===== src/rtl/esm_candidate_selector.sv =====
`default_nettype none
// ============================================================================
//  Module      : esm_candidate_selector
//  Description : Two-stage candidate selector. Stage 1 compacts a slot
//                bitmask into an ascending index table plus popcount;
//                stage 2 picks one slot (random / round-robin / lowest /
//                highest). Valid/ready on both sides with full back-pressure.
//  Revision    : 1.0 - initial release
// ============================================================================
module esm_candidate_selector #(
    parameter int BS    = 16,
    parameter int RND_W = 8
) (
    input  logic                     clk,
    input  logic                     rst,
    input  logic                     flush,
    input  logic                     req_valid,
    output logic                     req_ready,
    input  logic [BS-1:0]            req_candidates,
    input  logic [RND_W-1:0]         req_random,
    input  logic [1:0]               req_mode,
    output logic                     res_valid,
    input  logic                     res_ready,
    output logic [$clog2(BS)-1:0]    res_index,
    output logic [$clog2(BS):0]      res_count,
    output logic                     res_empty
);

    localparam int IDX_W = $clog2(BS);
    localparam int CNT_W = IDX_W + 1;
    // Common width for the modulo so neither operand is truncated.
    localparam int MOD_W = (RND_W > CNT_W) ? RND_W : CNT_W;

    localparam logic [1:0] MODE_RANDOM  = 2'd0;
    localparam logic [1:0] MODE_RR      = 2'd1;
    localparam logic [1:0] MODE_LOWEST  = 2'd2;

    localparam logic [CNT_W-1:0] CNT_ONE = CNT_W'(1);

    // Stage 1 registers
    logic                s1_valid_q, s1_valid_d;
    logic [IDX_W-1:0]    s1_table_q [BS];
    logic [CNT_W-1:0]    s1_count_q;
    logic [RND_W-1:0]    s1_random_q;
    logic [1:0]          s1_mode_q;

    // Stage 2 (result) registers
    logic                res_valid_q, res_valid_d;
    logic [IDX_W-1:0]    res_index_q;
    logic [CNT_W-1:0]    res_count_q;
    logic                res_empty_q;
    logic [IDX_W-1:0]    rr_ptr_q;

    // Combinational helpers
    logic [IDX_W-1:0]    w_table [BS];
    logic [CNT_W-1:0]    w_cnt;
    logic                w_s1_advance;
    logic                w_req_fire;
    logic                w_s2_load;
    logic [CNT_W-1:0]    w_div;
    logic [MOD_W-1:0]    w_mod;
    logic [IDX_W-1:0]    w_sel;

    assign w_s1_advance = !res_valid_q || res_ready;
    assign req_ready    = !s1_valid_q || w_s1_advance;
    assign w_req_fire   = req_valid && req_ready;
    assign w_s2_load    = s1_valid_q && w_s1_advance;

    // Compact the incoming bitmask into an ascending index table and popcount.
    always_comb begin
        w_cnt = '0;
        for (int i = 0; i < BS; i++) begin
            w_table[i] = '0;
        end
        for (int i = 0; i < BS; i++) begin
            if (req_candidates[i]) begin
                w_table[w_cnt[IDX_W-1:0]] = IDX_W'(i);
                w_cnt = w_cnt + CNT_ONE;
            end
        end
    end

    // Next-state of the two valid flags; flush wins over any load.
    always_comb begin
        s1_valid_d  = s1_valid_q;
        res_valid_d = res_valid_q;
        if (flush) begin
            s1_valid_d  = 1'b0;
            res_valid_d = 1'b0;
        end else begin
            if (w_req_fire) begin
                s1_valid_d = 1'b1;
            end else if (w_s1_advance) begin
                s1_valid_d = 1'b0;
            end
            if (w_s2_load) begin
                res_valid_d = 1'b1;
            end else if (res_ready) begin
                res_valid_d = 1'b0;
            end
        end
    end

    // Slot selection from the stage-1 table; divisor forced to 1 when empty
    // so the modulo never sees zero (the result is masked by res_empty anyway).
    always_comb begin
        w_div = (s1_count_q == '0) ? CNT_ONE : s1_count_q;
        w_mod = MOD_W'(s1_random_q) % MOD_W'(w_div);
        w_sel = '0;
        case (s1_mode_q)
            MODE_RANDOM: begin
                for (int k = 0; k < BS; k++) begin
                    if (MOD_W'(k) == w_mod) begin
                        w_sel = s1_table_q[k];
                    end
                end
            end
            MODE_RR: begin
                // Wrap to the lowest entry unless a higher one follows rr_ptr.
                w_sel = s1_table_q[0];
                for (int k = BS - 1; k >= 0; k--) begin
                    if ((CNT_W'(k) < s1_count_q) && (s1_table_q[k] > rr_ptr_q)) begin
                        w_sel = s1_table_q[k];
                    end
                end
            end
            MODE_LOWEST: begin
                w_sel = s1_table_q[0];
            end
            default: begin
                for (int k = 0; k < BS; k++) begin
                    if (CNT_W'(k) == (s1_count_q - CNT_ONE)) begin
                        w_sel = s1_table_q[k];
                    end
                end
            end
        endcase
    end

    // Stage 1 capture: table, count, random and mode registered together.
    always_ff @(posedge clk or posedge rst) begin
        if (rst) begin
            s1_valid_q  <= 1'b0;
            s1_count_q  <= '0;
            s1_random_q <= '0;
            s1_mode_q   <= '0;
            for (int k = 0; k < BS; k++) begin
                s1_table_q[k] <= '0;
            end
        end else begin
            s1_valid_q <= s1_valid_d;
            if (w_req_fire && !flush) begin
                s1_count_q  <= w_cnt;
                s1_random_q <= req_random;
                s1_mode_q   <= req_mode;
                for (int k = 0; k < BS; k++) begin
                    s1_table_q[k] <= w_table[k];
                end
            end
        end
    end

    // Stage 2 result and round-robin pointer; pointer moves only on a
    // non-empty round-robin result actually being loaded.
    always_ff @(posedge clk or posedge rst) begin
        if (rst) begin
            res_valid_q <= 1'b0;
            res_index_q <= '0;
            res_count_q <= '0;
            res_empty_q <= 1'b0;
            rr_ptr_q    <= IDX_W'(BS - 1);
        end else begin
            res_valid_q <= res_valid_d;
            if (w_s2_load && !flush) begin
                res_count_q <= s1_count_q;
                res_empty_q <= (s1_count_q == '0);
                res_index_q <= (s1_count_q == '0) ? '0 : w_sel;
                if ((s1_mode_q == MODE_RR) && (s1_count_q != '0)) begin
                    rr_ptr_q <= w_sel;
                end
            end
        end
    end

    assign res_valid = res_valid_q;
    assign res_index = res_index_q;
    assign res_count = res_count_q;
    assign res_empty = res_empty_q;

endmodule
`default_nettype wire


===== config.mk =====
export PLATFORM = ihp-sg13g2
export DESIGN_NAME = esm_candidate_selector
export DESIGN_NICKNAME = d
export VERILOG_FILES = /design/src/rtl/esm_candidate_selector.sv
export SDC_FILE = /design/constraint.sdc
export NUM_CORES = 1
export LEC_CHECK = 0
export BUFFER_PORTS_ARGS = -buffer_cell sg13g2_buf_2
export CORE_MARGIN = 20
export CORE_UTILIZATION = 60
export DETAILED_ROUTE_END_ITERATION = 10
export PLACE_DENSITY = 0.78
export SLEW_MARGIN = 20
export SYNTH_ARGS = -nofsm -noshare
export SYNTH_HDL_FRONTEND = slang
export SYNTH_SLANG_ARGS = --single-unit
export TNS_END_PERCENT = 50

===== constraint.sdc =====
create_clock -name clk -period 7.15 [get_ports clk]
set_clock_uncertainty 0.15 [all_clocks]
set_input_delay 0.715 -clock clk [delete_from_list [all_inputs] [get_ports clk]]
set_output_delay 0.715 -clock clk [all_outputs]
set_load 0.005 [all_outputs]

==> results.tsv, run 1 <==
stage	metric	value	unit
floorplanning	FP Rows	51	
floorplanning	Core ar.	37700	um^2
sta	Final period util	93.7	%
routing	drt drc	0	
floorplanning	Die ar.	55600	um^2
critical_path	startpoint types	flip-flop	
sta	fin. max-slew vios	0	
synth	Synth area leaders	dfrbpq_1 19%, o21ai_1 10%, buf_1 7.1%, a21oi_1 7.1%, nor2_1 6.9%	
layout	fraction of layout cells with a size suffix above 1	4.04	%
cts	TritonCTS clock tree	done	
synth	Syn Nets	2113	
critical_path	max incr delay on CP	0.32	ns
sta	f_max	0.149	GHz
global_route	initial antenna violation count	0	
cts	clock tree buffer depth	2	
worst_hold_path	Worst Hold Class	flip-flop to flip-flop	
floorplanning	Die Y-Extent	236	um
floorplanning	Initial Utilization	61.0	%
critical_path	Worst path slowest cell	a221oi_1	
synth	synth warn	1	
status	run status	complete, but fails checks	
cts	Clk Latency, worst-skew pair	0.30	ns
cts	TritonCTS buffer count	17	
synth	post-synthesis cell type count	40	
run	MaxCap Viol Count	0	
routing	initial drt markers	1710	
layout	Fill cells	2147	
synth	FF+latch count, synth	87	
layout	Reg area	4260	um^2
floorplanning	tap cells	0	
cts	H-tree lvl count	4	
synth	Mapped Avg Cell Area	11.0	um^2
routing	via count	15700	
global_route	global-route wire length before repair	91900	um
floorplanning	IO Pins	43	
cts	Root Buffer	buf_8	
sta	min Tclk post-route	6.70	ns
synth	Gate Count Post-Synth	2082	
place	worst slack, placed	0.172	ns
routing	Via-to-Cell Ratio	7.75	
critical_path	Crit path arrival time	6.72	ns
global_route	GRT overflow	0	
synth	post-synth top area cell	dfrbpq_1	
routing	remaining antenna violation count	0	
sta	final hold vios	0	
global_route	number of global-route vias before repair	14000	
synth	top post-synthesis cells by count	257 x o21ai_1, 225 x buf_1, 220 x nor2_1	
cts	Sinks on Clock Net	87	
place	PortBufs	42	
cts	Clock transition at path regs	0.03	ns
layout	footprint of the multi-input gates	15700	um^2
sta	Worst Max-Slew Pin Slew	0.496	ns
layout	Inserted Diodes	0	
sta	final setup margin	0.449	ns
synth	most numerous cell in the Yosys netlist	o21ai_1	
place	routability cong.	0.620	
critical_path	WP buf/inv	8	
critical_path	Setup CP Type	flip-flop to flip-flop	
critical_path	Worst Path Required	7.17	ns
routing	Avg WL per Cell	29.5	um
global_route	GRT Util Overall	13.8	%
sta	max-fanout violation count	1	
layout	Layout area overhead	-0.150	%
status	failing checks	fanout limit	
synth	share of the synthesized area in the top cell type	18.5	%
synth	Post-Syn Area	23000	um^2
synth	post-synthesis sequential area ratio	18.5	%
layout	# nets final	2053	
routing	final WL	59900	um
routing	First-pass DRT Iterations	7	
floorplanning	Die X-Extent	236	um
sta	Rel. slew slack	80.2	%
synth	main flop type after synthesis	dfrbpq_1	
sta	final setup vio count	0	
critical_path	delay-heaviest family, CP	compound AO/OA/AOI/OAI gates	
sta	Final TNS setup	0	ns
cts	Hold Buf Count CTS	0	
critical_path	cell mode on critical path	a221oi_1	
global_route	largest net degree at the start of global routing	17	
critical_path	CP Capture Type	flip-flop	
place	post-DP HPWL	48300	um
critical_path	crit-path max FO	8	
[stage by stage]
| stage | instances | hold slack (ns) | instance area (um^2) | util (%) |
|---|---|---|---|---|
| finish | 2029 | 0.130 | 22900 | 60.9 |
| global route | 2029 | 0.156 | 22900 | 60.9 |
| CTS | 2013 | 0.135 | 22800 | 60.6 |
| detailed placement | 1987 | 0.126 | 22000 | 58.5 |
| global placement | 1987 | 0.123 | 22000 | 58.5 |
| floorplan | 2082 | 0.120 | 23000 | - |
[flip-flops by register name, indices dropped and copies added (netlist names)]
| signal | flops |
|---|---|
| res_index | 4 |
| res_valid | 1 |
| res_empty | 1 |
| s1_mode_q | 2 |
| s1_random_q | 8 |
| res_count | 5 |
| s1_valid_q | 1 |
| rr_ptr_q | 4 |
| s1_count_q | 4 |
| s1_table_q | 57 |
[logic make-up after synthesis]
kind of cell	Yosys count	share of synthesized area [%]
and+or+nand+nor	861	32.6
AOI/OAI and AO/OA	635	28.1
buffers and inverters	395	13.2
DFF	87	18.5
muxes	56	4.51
xor gates and xnor gates	48	3.03
[per-layer routing]
metal	GRT usage (%)	wire, um
Metal3	20.4	24700
Metal5	0.0188	474
Metal4	2.72	8950
Metal2	34.0	25800
[cells in the final DEF (no fill, tap or decap), types with 24 or more instances in the layout]
master	n
a21o_1	51
a21oi_1	178
a221oi_1	64
a22oi_1	80
and2_1	41
buf_1	164
buf_2	45
dfrbpq_1	87
inv_1	113
mux2_1	55
nand2_1	200
nand2b_1	50
nand3_1	81
nand4_1	33
nor2_1	220
nor2b_1	39
nor3_1	71
nor4_1	30
o21ai_1	257
or2_1	24
xnor2_1	39
[layout make-up]
cell class / instances / share of cell area (%)
multi-input cells: 1600 / 68.4
clock buffers: 17 / 3.27
repair buffers: 209 / 6.97
flip-flops and latches: 87 / 18.6
clock inverters: 9 / 0.213
inverters: 107 / 2.58
[worst paths after layout]
kind / cells after the start / start / end / slack (ns)
max: 34 / s1_count_q[1] / res_index[3] / 0.45
max in group asynchronous: 6 / rst / s1_table_q[55] / 5.24
max reg2reg: 34 / s1_count_q[1] / res_index[3] / 0.45
min reg2reg: 2 / res_count[3] / res_count[3] / 0.13
min in group asynchronous: 2 / rst / res_index[0] / 0.58
min: 2 / res_count[3] / res_count[3] / 0.13
[worst reg2reg max path: cells and delay by family (launching register included)]
family / cells / stage delay (ns)
AND/OR/NAND/NOR: 12 / 1.95
buffers and inverters: 8 / 1.29
XOR/XNOR: 2 / 0.30
AO/OA/AOI/OAI: 11 / 2.41
flip-flops: 1 / 0.27
multiplexers: 1 / 0.19
[repair_timing]
action                                  in CTS  in global routing
gates resized for setup                      0                  1
endpoints found under the hold margin        0                  0
setup buffers                                0                 16
endpoints found under the setup margin       0                  4
Power of run 1 is left out: the tool's default activity adds up to more than one toggle a clock period on the data nets, which glitch-free logic cannot reach.
==> run 2: changes to the inputs <==
Settings changed: BUFFER_PORTS_ARGS -buffer_cell sg13g2_buf_2 to -buffer_cell sg13g2_buf_4, MAX_ROUTING_LAYER from default to Metal4, TNS_END_PERCENT 50 to default.
==> run 2 against run 1 <==
Effect of this change:
- the run still ends with fanout limit unresolved
- non-clock buffer count decreased by 5
- clock-buffer cell count unchanged
- utilization grew 0.53 points
- register-to-register slack lost 0.08 ns
- setup slack worse by 0.076 ns
- sequential cell count is the same
- routed wire length down 0.27%
- sequential share of layout area shrank 0.16 points
==> results.tsv, run 2 (synthesis results as in run 1) <==
stage	metric	value	unit	change
run	MaxCap Viol Count	0		unchanged
place	post-DP HPWL	47900	um	-0.81%
critical_path	crit-path max FO	8		unchanged
sta	fin. max-slew vios	0		unchanged
cts	Clk Latency, worst-skew pair	0.30	ns	about the same
sta	min Tclk post-route	6.78	ns	+0.0763 ns
critical_path	Crit path arrival time	6.80	ns	+0.08 ns
routing	final WL	59700	um	-0.27%
cts	TritonCTS clock tree	done		
sta	f_max	0.148	GHz	-1.1%
place	routability cong.	0.782		+26%
worst_hold_path	Worst Hold Class	flip-flop to flip-flop		
cts	TritonCTS buffer count	17		unchanged
floorplanning	Die ar.	55600	um^2	unchanged
floorplanning	Die Y-Extent	236	um	unchanged
sta	final setup vio count	0		unchanged
floorplanning	FP Rows	51		unchanged
floorplanning	Core ar.	37700	um^2	unchanged
cts	Sinks on Clock Net	87		unchanged
floorplanning	IO Pins	43		unchanged
routing	drt drc	0		unchanged
layout	max FFs per register	57		unchanged
layout	commonest non-fill, non-tap cells in the layout	257 x o21ai_1, 220 x nor2_1, 200 x nand2_1		
cts	H-tree lvl count	4		unchanged
routing	remaining antenna violation count	0		unchanged
cts	clock tree buffer depth	2		unchanged
layout	# nets final	2048		-0.24%
critical_path	startpoint types	flip-flop		
sta	Rel. slew slack	82.0	%	+1.8 points
layout	commonest non-fill, non-tap cell in the layout	o21ai_1		
routing	First-pass DRT Iterations	5		-2
routing	via count	15600		-0.74%
global_route	global-route wire length before repair	91600	um	-0.30%
global_route	largest net degree at the start of global routing	17		unchanged
layout	fraction of layout cells with a size suffix above 1	4.15	%	+0.11 points
global_route	initial antenna violation count	0		unchanged
critical_path	Worst path slowest cell	a21oi_1		
sta	Worst Max-Slew Pin Slew	0.451	ns	-0.0449 ns
layout	Inserted Diodes	0		unchanged
layout	Most flops, register	s1_table_q		
critical_path	CP Capture Type	flip-flop		
routing	Avg WL per Cell	29.5	um	about the same
place	PortBufs	42		unchanged
global_route	number of global-route vias before repair	13900		-0.81%
cts	Clock transition at path regs	0.03	ns	about the same
global_route	GRT Util Overall	19.1	%	+5.3 points
critical_path	max incr delay on CP	0.35	ns	+0.03 ns
critical_path	Worst Path Required	7.17	ns	about the same
critical_path	Setup CP Type	flip-flop to flip-flop		
cts	Root Buffer	buf_8		
floorplanning	Die X-Extent	236	um	unchanged
layout	Layout area overhead	0.711	%	
sta	unrepaired setup endpoints after global routing	no		
floorplanning	Initial Utilization	61.0	%	unchanged
floorplanning	tap cells	0		unchanged
global_route	GRT overflow	0		unchanged
routing	initial drt markers	1765		+3.2%
status	run status	complete, but fails checks		
sta	final hold vios	0		unchanged
sta	max-fanout violation count	1		unchanged
routing	Via-to-Cell Ratio	7.71		-0.50%
sta	Final period util	94.8	%	+1.1 points
cts	Post-CTS Resized	0		unchanged
sta	Final TNS setup	0	ns	unchanged
status	failing checks	fanout limit		
==> run 2: cell types whose count changed in the layout (fill, tap and decap cells not counted), sizes merged <==
cell / previous run / this run
buf: 226 / 221
==> run 2: repair_timing <==
action	CTS	global route
setup endpoints to repair	0	4
setup buffers	0	14
hold buffers	0	0
==> run 2: path summary, 6_finish.rpt <==
check / cells after the start / to / slack, ns / start
worst max register to register: 30 / res_index[2] / 0.37 / s1_count_q[1]
worst min-delay path: 2 / res_count[3] / 0.13 / res_count[3]
min in group asynchronous: 2 / rr_ptr_q[2] / 0.53 / rst
worst max-delay path: 30 / res_index[2] / 0.37 / s1_count_q[1]
max in group asynchronous: 5 / s1_table_q[54] / 5.56 / rst
worst min register to register: 2 / res_count[3] / 0.13 / res_count[3]
==> run 2: critical path: cells and delay by family, from the launching register on <==
family                 cells  cell delay [ns]
buffers and inverters      4             0.78
flip-flops                 1             0.25
AND/OR/NAND/NOR           12             2.47
AO/OA/AOI/OAI             14             3.01
==> run 2: per-stage QoR <==
step                      std cells  worst slack [ns]  area, um^2  hold WS [ns]  utilization, %
after floorplan                2082              2.09       23000         0.120               -
after global placement         1984             0.615       22200         0.123            59.0
after detailed placement       1984             0.235       22200         0.130            59.0
after CTS                      2010             0.258       23000         0.138            61.1
after global routing           2024           0.00616       23100         0.152            61.5
final                          2024             0.373       23100         0.135            61.5
==> run 2: per-layer routing <==
metal	wire [um]	track usage, %	up-vias
Metal3	25500	20.6	1353
Metal1	-	-	7148
Metal4	9200	2.87	0
Metal2	25000	33.5	7102
Metal5	0	-	-
==> run 2: cell type report <==
cell class,instances,area [um^2]
Sequential cell,87,4260
Multi-Input combinational cell,1600,15700
Clock buffer,17,749
Clock inverter,9,49.0
Inverter,107,591
Fill cell,2127,14500
Timing Repair Buffer,204,1800
Power of run 2 is left out for the same reason.
